[config.mk]
export PLATFORM = asap7
export DESIGN_NAME = shiftreg_16_right_deser
export DESIGN_NICKNAME = d
export VERILOG_FILES = /design/src/rtl/shiftreg_16_right_deser.sv
export SDC_FILE = /design/constraint.sdc
export NUM_CORES = 1
export LEC_CHECK = 0
export BUFFER_PORTS_ARGS = -buffer_cell BUFx2_ASAP7_75t_R
export CORE_MARGIN = 1
export CORE_UTILIZATION = 52
export CORNER = TC
export DETAILED_ROUTE_END_ITERATION = 12
export GPL_ROUTABILITY_DRIVEN = 1
export PLACE_DENSITY = 0.85
export SKIP_LAST_GASP = 1
export SLEW_MARGIN = 0
export SYNTH_ARGS = -nofsm -noshare
export SYNTH_HDL_FRONTEND = slang
export SYNTH_SLANG_ARGS = --single-unit
[constraint.sdc]
# times in ps, capacitances in fF
create_clock -name Clock -period 230 [get_ports Clock]
set_input_delay 34.5 -clock Clock [delete_from_list [all_inputs] [get_ports Clock]]
set_output_delay 34.5 -clock Clock [all_outputs]
set_load 0.5 [all_outputs]
[src/rtl/shiftreg_16_right_deser.sv]
// shiftreg_16_right_deser
// Serial-to-parallel receiver for the LSB-first bitstream produced by a
// right-shifting shift register. Word alignment comes from a frame-start
// strobe; assembled words are handed on through a one-entry valid/ready
// buffer, with sticky overrun and one-cycle sync-error flags.

module shiftreg_16_right_deser #(
    parameter int WIDTH        = 16,
    parameter int REQUIRE_SYNC = 1
) (
    input  logic                       Clock,
    input  logic                       Sclr_n,
    input  logic                       SerIn,
    input  logic                       SerValid,
    input  logic                       FrameStart,
    output logic [WIDTH-1:0]           Q,
    output logic                       Valid,
    input  logic                       Ready,
    output logic                       Overrun,
    input  logic                       ClrOvr,
    output logic                       SyncErr,
    output logic [$clog2(WIDTH):0]     BitCnt
);

    localparam int CNT_W = $clog2(WIDTH) + 1;
    localparam logic [CNT_W-1:0] LAST_CNT = CNT_W'(WIDTH);
    localparam logic [CNT_W-1:0] ONE_CNT  = CNT_W'(1);

    // HUNT waits for a frame start, RECV accumulates aligned bits.
    typedef enum logic {
        HUNT = 1'b0,
        RECV = 1'b1
    } state_t;

    localparam state_t RESET_STATE = (REQUIRE_SYNC != 0) ? HUNT : RECV;

    state_t            r_state;
    logic [WIDTH-1:0]  r_acc;
    logic [CNT_W-1:0]  r_bitCnt;
    logic [WIDTH-1:0]  r_q;
    logic              r_valid;
    logic              r_overrun;
    logic              r_syncErr;

    logic              w_restart;
    logic              w_take;
    logic              w_syncErr;
    logic [WIDTH-1:0]  w_accBase;
    logic [WIDTH-1:0]  w_shifted;
    logic [CNT_W-1:0]  w_cntNext;
    logic              w_complete;
    logic              w_drain;
    logic              w_load;
    logic              w_drop;

    // Decode what the current bit does: start a word, extend one, complete one,
    // and whether the output buffer can take a completed word this cycle.
    always_comb begin
        w_restart  = SerValid && FrameStart;
        w_take     = SerValid && (FrameStart || (r_state == RECV));
        w_syncErr  = w_restart && (r_state == RECV) && (r_bitCnt != '0);
        w_accBase  = w_restart ? '0 : r_acc;
        w_shifted  = {SerIn, w_accBase[WIDTH-1:1]};
        w_cntNext  = w_restart ? ONE_CNT : (r_bitCnt + ONE_CNT);
        w_complete = w_take && (w_cntNext == LAST_CNT);
        w_drain    = r_valid && Ready;
        w_load     = w_complete && (!r_valid || w_drain);
        w_drop     = w_complete && r_valid && !w_drain;
    end

    // Receiver state, accumulator, output buffer and flags, all registered.
    always_ff @(posedge Clock) begin
        if (!Sclr_n) begin
            r_state   <= RESET_STATE;
            r_acc     <= '0;
            r_bitCnt  <= '0;
            r_q       <= '0;
            r_valid   <= 1'b0;
            r_overrun <= 1'b0;
            r_syncErr <= 1'b0;
        end else begin
            r_syncErr <= w_syncErr;

            if (w_take) begin
                r_state <= RECV;
                if (w_complete) begin
                    r_acc    <= '0;
                    r_bitCnt <= '0;
                end else begin
                    r_acc    <= w_shifted;
                    r_bitCnt <= w_cntNext;
                end
            end

            if (w_load) begin
                r_q     <= w_shifted;
                r_valid <= 1'b1;
            end else if (w_drain) begin
                r_valid <= 1'b0;
            end

            if (w_drop) begin
                r_overrun <= 1'b1;
            end else if (ClrOvr) begin
                r_overrun <= 1'b0;
            end
        end
    end

    assign Q       = r_q;
    assign Valid   = r_valid;
    assign Overrun = r_overrun;
    assign SyncErr = r_syncErr;
    assign BitCnt  = r_bitCnt;

endmodule

Word level (Yosys, flattened, before mapping)
Cells that the tools add are included.

Register bits after elaboration: 41. Bits of input ports: 7. Output and inout bits: 24.

Add/sub/neg operators: 1. Equal/unequal tests: 1. Muxes and demuxes: 8. Reductions and logical operators: 16.

Operator list (number): two-way mux 16 bit (2); two-way mux 5 bit (2); logical AND 1 bit (9); adder 5 x 1 -> 5 bit (second input constant) (1); equality test 5 bit (second input constant) (1); nonzero test 5 bit (1); two-way mux 1 bit (4); nonzero test 2 bit (2); zero test 1 bit (2); logical OR 1 bit (2).

Depth between registers and ports, before layout
Gate-level depths: netlist of run 1.

Depth in word-level cells: 7. Depth in mapped cells: 7. Gate-level depth less buffers: 4.

Least setup slack after synthesis of run 1
Ideal clock, no wire load.

Kind: register to register. Start: reg r_bitCnt[1] (netlist: BitCnt[1]). End: reg r_q[7] (netlist: Q[7]). Setup time: 18.5 ps. Arrival time: 220.3 ps. Path slack: -8.8 ps. Cell stages (with the launch flop): 6. Buffers on the path: 1. Clock period less this slack: 238.8 ps. Cells stage by stage: DFFHQNx1 -> NOR3x1 -> AND4x2 -> BUFx3 -> AND5x1 -> AO21x2.

Cells in the longest elaborated chain, start to end: 5.

Ends and longest elaborated chain: start: declaration (RTL line 39) `logic [CNT_W-1:0] r_bitCnt;`; start signal: assignment (RTL line 91) `r_bitCnt <= w_cntNext;`; adder 5 x 1 -> 5 bit (RTL line 64) `w_cntNext = w_restart ? ONE_CNT : (r_bitCnt + ONE_CNT);`; two-way mux 5 bit (RTL line 64); equality test 5 bit (RTL line 65) `w_complete = w_take && (w_cntNext == LAST_CNT);`; logical AND 1 bit (RTL line 65); logical AND 1 bit (RTL line 67) `w_load = w_complete && (!r_valid || w_drain);`; end signal: assignment (RTL line 96) `r_q <= w_shifted;`; end: declaration (RTL line 40) `logic [WIDTH-1:0] r_q;`.

No other way between the ends. A chain may end at the register's enable or synchronous reset.

Final worst setup path of run 1
Start: reg r_bitCnt[0] (netlist: BitCnt[0]). End: reg r_q[2] (netlist: Q[2]).

Same word-level chain as after synthesis.

==> run summary, run 1 <==
RR Endpoint: Q[2]
post-place setup slack: 8.59 ps
Mapped Cells: 241
number of remaining DRC errors: 0
fin crit period: 227 ps
Setup Buffers After CTS: 0
sequential-to-total area share from yosys stat: 39.9%
CP max stage delay: 65 ps
die area: 90.2 um2
Setup violations, final: 0
vias per cell: 6.47
hold crit path type: in -> reg
post-route ant nets: 0
yosys warns: 1
Max-cap violations: 0
Fillers: 275
WHS: 2.61 ps
Rows: 27
syn nets: 248
number of global-route vias before repair: 1906
Post-Syn Area per Cell: 0.121 um2
hold path start: ClrOvr
layout cell share with drive strength beyond 1: 34.6%
cells on worst reg2reg path: 5
diode count: 0
Total GRT Usage: 7.07%
Worst Tran Pin Value: 84.0 ps
final WL: 486 um
initial DRC count: 60
Final Core Density: 62.3%
fin crit share: 98.5%
CTS Buf Count: 5
leak pwr: 0.0339 uW
kind of critical path: reg -> reg
status: finished, final reports clean
Critical Path AT: 268 ps
flops & latches, synth: 40
pwr/cell area: 10200 nW/um2
largest net degree at the start of global routing: 37
clk_skew: 5.85 ps
Worst Hold Depth: 3
overall power: 347 uW
total core area: 54.3 um2
Buffers on Ports: 30
Critical Path Fanout Max: 11
Hold Path End: Overrun
critical path capture point type: register
nets@finish: 278
via count: 2110
RSZ-0062 raised after global routing: false
crit path launch type: register
first-pass GRT wire length: 831 um
Die X-Extent: 9.50 um
clock insertion delay at the later pin of the skew report: 54 ps
Pre-Repair DR Iteration Count: 3
reg2reg setup slack: 3 ps
CP max stage cell: DFFHQNx1
CTS Sinks: 40
die height: 9.50 um
Starting Density: 53.8%
clock slew at reported path FFs: 38 ps
WP data required: 272 ps
slew margin rel.: 73.8%
Max clock buf depth: 2
Hold Violations, Final: 0
Max VDD drop: 2.75 mV
I/O pins: 31
GPL Wtd Cong: 0.496
Detailed Place HPWL: 353 um
fmax: 4.41 GHz
H-tree depth: 2
Area growth, synth to finish: 15.8%
Setup WS post-layout: 3.35 ps
root buffer selected by CTS: BUFx2
CTS tree: built
fin. max-slew vios: 0
crit path cell chain: NOR3x1 > AND4x2 > BUFx6f > AND5x1 > AO21x2
gr ovfl total: 0
Yosys cell types: 26
WL/cell: 1.49 um
R2R Path Start: BitCnt[0]
Mapped Area: 29.2 um2
-- report_power, final --
part / internal (uW) / switching, uW / total, uW
clock: 46.3 / 67.2 / 114
sequential: 205 / 0.808 / 206
combinational: 8.21 / 18.8 / 27.1
total: 260 / 86.9 / 347
-- routing by layer --
layer | wire length [um] | vias up | part of all wire, % | GRT usage, %
M7 | 0 | - | 0 | 0
M4 | 51 | 23 | 10 | 2.39
M1 | - | 872 | - | -
M2 | 188 | 1101 | 39 | 16.0
M5 | 18 | 0 | 3.7 | 2.74
M3 | 228 | 114 | 47 | 13.3
M6 | 0 | 0 | 0 | 0
-- critical path: cells and delay by family (launching register included) --
family	cells	cell delay, ps
and+or+nand+nor	3	104
buffers and inverters	1	25
DFF	1	65
AOI/OAI and AO/OA	1	18
-- Yosys cell counts, drive strengths merged --
library cell	count	area (um2)
INV	43	1.90
DFFHQN	40	11.7
AO21	32	2.97
BUF	21	1.79
AND2	18	1.63
OR4	17	1.74
AND5	16	1.87
NAND2	16	1.46
AOI21	15	1.75
AND3	6	0.525
OA21	6	0.612
AND4	3	0.321
NAND3	2	0.321
NOR2	2	0.175
AO32	1	0.117
NOR3	1	0.160
OR3	1	0.0875
XNOR2	1	0.160
-- cells by family (layout without fill, tap and decap cells) --
kind of cell / count (synthesis) / count (layout) / share of synthesized area [%]
buf+inv: 64 / 95 / 12.6
flops: 40 / 40 / 39.9
simple gates: 82 / 82 / 28.3
xor+xnor: 1 / 1 / 0.548
compound gates: 54 / 54 / 18.6
-- per-stage QoR --
step	area (um2)	cells	setup TNS [ps]
6_report	33.9	326	0
5_1_grt	33.9	326	0
4_1_cts	33.7	326	0
3_5_place_dp	33.0	318	0
3_3_place_gp	33.0	318	0
2_1_floorplan	29.7	241	-37.7
-- layout by cell type, fill, tap and decap left out --
master / instances
OR3x1: 1
BUFx6f: 4
AO21x1: 20
NAND2x2: 1
BUFx10: 2
NAND3x1: 2
AND5x2: 2
XNOR2x2: 1
OA21x2: 6
INVx1: 42
INVx3: 1
AND3x1: 6
AO21x2: 12
OR4x1: 17
AND4x2: 1
NOR3x1: 1
NOR2x1: 2
NAND2x1: 15
DFFHQNx1: 40
AND2x2: 17
AND2x4: 1
INVx2: 1
AND4x1: 2
BUFx2: 36
AND5x1: 14
BUFx3: 9
AOI21x1: 15
AO32x1: 1
-- timing repair --
item | CTS | global route
endpoints found under the setup margin | 0 | 16
hold buffers | 0 | 0
resized for setup | 0 | 3
-- layout make-up --
cell class,count,area [um2],area share (%)
Tap cell,54,1.57,4.65
Inverter,43,1.90,5.60
Clock buffer,7,0.642,1.89
Clock inverter,1,0.0729,0.215
Multi-Input combinational cell,137,14.2,42.1
Sequential cell,40,11.7,34.5
Timing Repair Buffer,44,3.76,11.1
-- sequential cells by signal, summed over array words and instances (netlist names) --
register	flops
r_state	1
SyncErr	1
r_acc	15
BitCnt	5
Overrun	1
Q	16
Valid	1
-- worst max-delay path by stage --
stage / from / cells past startpoint / slack, ps / to
after global routing: BitCnt[0] / 5 / 0.9 / Q[2]
after global placement: BitCnt[0] / 5 / 14 / Q[15]
after CTS: BitCnt[0] / 6 / 0.9 / Q[3]
final: BitCnt[0] / 5 / 3 / Q[2]
after floorplan: BitCnt[1] / 5 / -5 / Q[7]
after detailed placement: BitCnt[0] / 6 / 9 / Q[8]
(Power assumes the default switching activity.)
==> inputs of run 2 (changes only) <==
PLACE_DENSITY = default   (was 0.85)
PLACE_DENSITY_LB_ADDON = 0.08   (was default)
==> run summary, run 2 (same netlist as run 1, synthesis figures left out) <==
clock insertion delay at the later pin of the skew report: 55 ps (about the same)
kind of critical path: reg -> reg
total core area: 54.3 um2 (unchanged)
Hold Violations, Final: 0 (unchanged)
most frequent cells in the layout: INVx1, DFFHQNx1, BUFx2
Post-DP Area: 33.1 um2 (+0.26%)
Setup WS post-layout: 1.68 ps (-1.67 ps)
M2 WL: 224 um (+19%)
layout cell share with drive strength beyond 1: 35.0% (+0.48 points)
die area: 90.2 um2 (unchanged)
CP max stage delay: 64 ps (about the same)
via count: 2068 (-2.0%)
crit path launch type: register
Setup violations, final: 0 (unchanged)
hold path start: Ready
post-place setup slack: 5.80 ps (-2.78 ps)
CTS tree: built
number of global-route vias before repair: 1937 (+1.6%)
fmax: 4.38 GHz (-0.73%)
largest net degree at the start of global routing: 37 (unchanged)
Starting Density: 53.8% (unchanged)
CTS Sinks: 40 (unchanged)
Worst Hold Depth: 3 (unchanged)
RSZ-0062 raised after global routing: true
gr ovfl total: 0 (unchanged)
WL/cell: 1.53 um (+2.9%)
Rows: 27 (unchanged)
initial DRC count: 47 (-22%)
Detailed Place HPWL: 356 um (+0.85%)
Pre-Repair DR Iteration Count: 3 (unchanged)
Area growth, synth to finish: 15.7% (about the same)
CP max stage cell: DFFHQNx1
R2R Path Start: BitCnt[2]
first-pass GRT wire length: 856 um (+3.0%)
Max-cap violations: 0 (unchanged)
H-tree depth: 2 (unchanged)
vias per cell: 6.30 (-2.6%)
RR Endpoint: Q[11]
reg2reg setup slack: 2 ps (-2 ps)
DR top layer: M5
slew margin rel.: 73.9% (+0.16 points)
Worst Tran Pin Value: 83.4 ps (-0.513 ps)
final instance area: 33.8 um2 (about the same)
leak pwr: 0.0337 uW (-0.74%)
hold crit path type: in -> reg
Total GRT Usage: 7.30% (+0.24 points)
fin crit period: 228 ps (+1.67 ps)
M3 WL: 226 um (-0.88%)
final WL: 503 um (+3.5%)
WP data required: 275 ps (+4 ps)
Critical Path AT: 274 ps (+5 ps)
M4 wire length: 33 um (-35%)
status: finished, final reports clean
cells on worst reg2reg path: 5 (unchanged)
Max VDD drop: 2.93 mV (+6.6%)
critical path capture point type: register
die height: 9.50 um (unchanged)
Critical Path Fanout Max: 18 (+7)
crit path cell chain: NOR3x1 > AND4x2 > BUFx6f > AND5x1 > AO21x2
fin crit share: 99.3% (+0.73 points)
nets@finish: 280 (+0.72%)
fin. max-slew vios: 0 (unchanged)
Hold Path End: Valid
root buffer selected by CTS: BUFx2
Max clock buf depth: 2 (unchanged)
I/O pins: 31 (unchanged)
CTS Buf Count: 5 (unchanged)
post-route ant nets: 0 (unchanged)
number of remaining DRC errors: 0 (unchanged)
commonest non-fill, non-tap cell in the layout: INVx1
clk_skew: 5.06 ps (-0.791 ps)
Fillers: 319 (+16%)
max reg flops: 16 (unchanged)
clock slew at reported path FFs: 39 ps (about the same)
diode count: 0 (unchanged)
WHS: 7.76 ps (+5.15 ps)
overall power: 334 uW (-3.6%)
pwr/cell area: 9890 nW/um2 (-3.5%)
GPL Wtd Cong: 0.506 (+2.1%)
beginning of the critical path: BitCnt[2]
Die X-Extent: 9.50 um (unchanged)
Buffers on Ports: 30 (unchanged)
## run 2: cell type report
cell class	count	area [um2]	share of cell area, %
Clock inverter	3	0.219	0.647
Timing Repair Buffer	46	3.86	11.4
Sequential cell	40	11.7	34.5
Inverter	43	1.90	5.60
Clock buffer	5	0.365	1.08
Tap cell	54	1.57	4.66
Multi-Input combinational cell	137	14.2	42.1
## run 2: repair_timing
item | in CTS | in global routing
hold buffers | 1 | 0
endpoints found under the hold margin | 1 | 0
setup buffers | 0 | 0
endpoints found under the setup margin | 0 | 12
resized for setup | 0 | 1
## run 2: per-layer routing
layer  vias up  global-route usage (%)
M4          20                    2.43
M7           -                       0
M2        1099                    17.1
M6           0                       0
M3          73                    13.4
M1         876                       -
M5           0                    2.74
## run 2: worst max-delay path by stage
| stage | endpoint | slack, ps |
|---|---|---|
| after CTS | Q[11] | 3 |
| after global routing | Q[7] | -2 |
| final | Q[11] | 2 |
| after floorplan | Q[7] | -5 |
| after detailed placement | Q[15] | 6 |
| after global placement | Q[6] | 7 |
## run 2: per-stage QoR
step	cells	utilization [%]	TNS, ps
after floorplan	241	-	-37.7
after global placement	319	61.0	0
after detailed placement	319	61.0	0
after CTS	328	62.2	0
after global routing	328	62.3	-11.8
final	328	62.3	0
## run 2: report_power, final
part	internal [uW]	switching [uW]	total, uW
sequential	205	0.776	206
combinational	8.74	19.2	27.9
clock	27.7	72.8	101
total	242	92.7	334
## run 2: worst max-delay path: cells and delay by family (launching register included)
kind	cells	cell delay (ps)
AOI/OAI and AO/OA	1	18
DFF	1	64
and+or+nand+nor	3	107
buffers and inverters	1	26
==> inputs of run 3 (changes only) <==
REMOVE_ABC_BUFFERS = 1   (was default)
==> run summary, run 3 (same netlist as run 1, synthesis figures left out) <==
number of global-route vias before repair: 1912 (-1.3%)
via count: 2035 (-1.6%)
hold crit path type: in -> reg
most frequent cells in the layout: INVx1, DFFHQNx1, BUFx2
Total GRT Usage: 7.11% (-0.20 points)
leak pwr: 0.0341 uW (+1.3%)
fin. max-slew vios: 0 (unchanged)
multi-input logic area: 13.9 um2 (-2.5%)
post-route ant nets: 0 (unchanged)
clock slew at reported path FFs: 36 ps (-3 ps)
Rows: 27 (unchanged)
vias per cell: 6.20 (-1.6%)
clk_skew: 4.58 ps (-0.474 ps)
nets@finish: 280 (unchanged)
Critical Path AT: 269 ps (-5 ps)
die height: 9.50 um (unchanged)
crit path buf inv count: 1 (unchanged)
CTS Buf Count: 5 (unchanged)
Area growth, synth to finish: 15.5%
commonest non-fill, non-tap cell in the layout: INVx1
clock insertion delay at the later pin of the skew report: 54 ps (about the same)
Setup TNS: 0 ps (unchanged)
Register Area: 11.7 um2 (unchanged)
Final Core Density: 62.2% (-0.081 points)
diode count: 0 (unchanged)
root buffer selected by CTS: BUFx2
Detailed Place HPWL: 345 um (-3.0%)
Worst Tran Pin Value: 84.8 ps (+1.39 ps)
WP data required: 273 ps (-2 ps)
Hold Violations, Final: 0 (unchanged)
M3 WL: 236 um (+4.4%)
initial DRC count: 41 (-13%)
first-pass GRT wire length: 832 um (-2.8%)
total core area: 54.3 um2 (unchanged)
overall power: 368 uW (+10%)
critical path capture point type: register
non-filler cells, final: 328 (unchanged)
GPL Wtd Cong: 0.500 (-1.2%)
I/O pins: 31 (unchanged)
largest net degree at the start of global routing: 35 (-5.4%)
Pre-Repair DR Iteration Count: 3 (unchanged)
gr ovfl total: 0 (unchanged)
fmax: 4.43 GHz (+1.0%)
crit path launch type: register
CP max stage delay: 63 ps (about the same)
Top delay family on crit path: simple AND/OR/NAND/NOR gates
RSZ-0062 raised after global routing: true
CTS tree: built
CTS Sinks: 40 (unchanged)
CP max stage cell: DFFHQNx1
fin crit period: 226 ps (-2.34 ps)
Fillers: 336 (+5.3%)
M4 wire length: 41 um (+24%)
Max VDD drop: 2.72 mV (-7.2%)
M2 WL: 192 um (-14%)
crit path cell chain: NOR3x1 > AND4x2 > BUFx12f > AND5x1 > AO21x2
WL/cell: 1.50 um (-2.4%)
layout cell share with drive strength beyond 1: 34.3% (-0.73 points)
Max-cap violations: 0 (unchanged)
die area: 90.2 um2 (unchanged)
Setup violations, final: 0 (unchanged)
final WL: 491 um (-2.4%)
slew margin rel.: 73.5% (-0.43 points)
Max clock buf depth: 2 (unchanged)
Buffers on Ports: 30 (unchanged)
placed cells: 318 (-0.31%)
fin crit share: 98.3% (-1.0 points)
max reg flops: 16 (unchanged)
Die X-Extent: 9.50 um (unchanged)
H-tree depth: 2 (unchanged)
pwr/cell area: 10900 nW/um2 (+10%)
Starting Density: 53.8% (unchanged)
status: finished, final reports clean
number of remaining DRC errors: 0 (unchanged)
kind of critical path: reg -> reg
Critical Path Fanout Max: 25 (+7)
run 3: layout make-up:
type / count / area share (%)
multi-input combinational: 137 / 41.1
sequential: 40 / 34.5
inverter: 43 / 5.61
timing repair buffer: 46 / 11.4
tap: 54 / 4.66
clock buffer: 8 / 2.63
run 3: path summary, 6_finish.rpt:
path                            startpoint        end  slack, ps  depth (start not counted)
worst min register to register    r_acc[1]   r_acc[1]         69                          3
worst max-delay path             BitCnt[1]      Q[13]          4                          5
worst min-delay path                 SerIn  r_acc[15]         10                          3
worst max register to register   BitCnt[1]      Q[13]          4                          5
run 3: where the power goes:
group	internal, uW	switching, uW	leakage, uW
Combinational	8.42	18.9	0.0243
Clock	66.3	68.0	0.00109
Sequential	205	0.796	0.00876
Total	280	87.7	0.0341
run 3: timing repair:
item / CTS / global route
setup buffers: 0 / 1
hold buffers: 0 / 1
hold endpoints to repair: 0 / 1
resized for setup: 0 / 3
endpoints found under the setup margin: 0 / 15
run 3: per-stage QoR:
step	instance area [um2]	hold WS, ps	setup slack [ps]
after CTS	33.4	1.75	3.61
final	33.8	9.57	4.01
after floorplan	27.5	37.6	-71.9
after detailed placement	32.6	65.2	6.57
after global routing	33.8	6.19	-1.70
after global placement	32.6	65.4	7.90
run 3: routing by layer:
metal | vias to the layer above | track usage (%) | share of wire (%)
M2 | 1052 | 15.4 | 39
M6 | 0 | 0 | 0
M4 | 23 | 2.76 | 8.4
M3 | 84 | 13.7 | 48
M5 | 0 | 2.74 | 4.3
M1 | 876 | - | -
M7 | - | 0 | 0
run 3: worst min-delay path: stages:
cell and delay (ps):
BUFx2 16, AND3x1 13, AO32x1 18
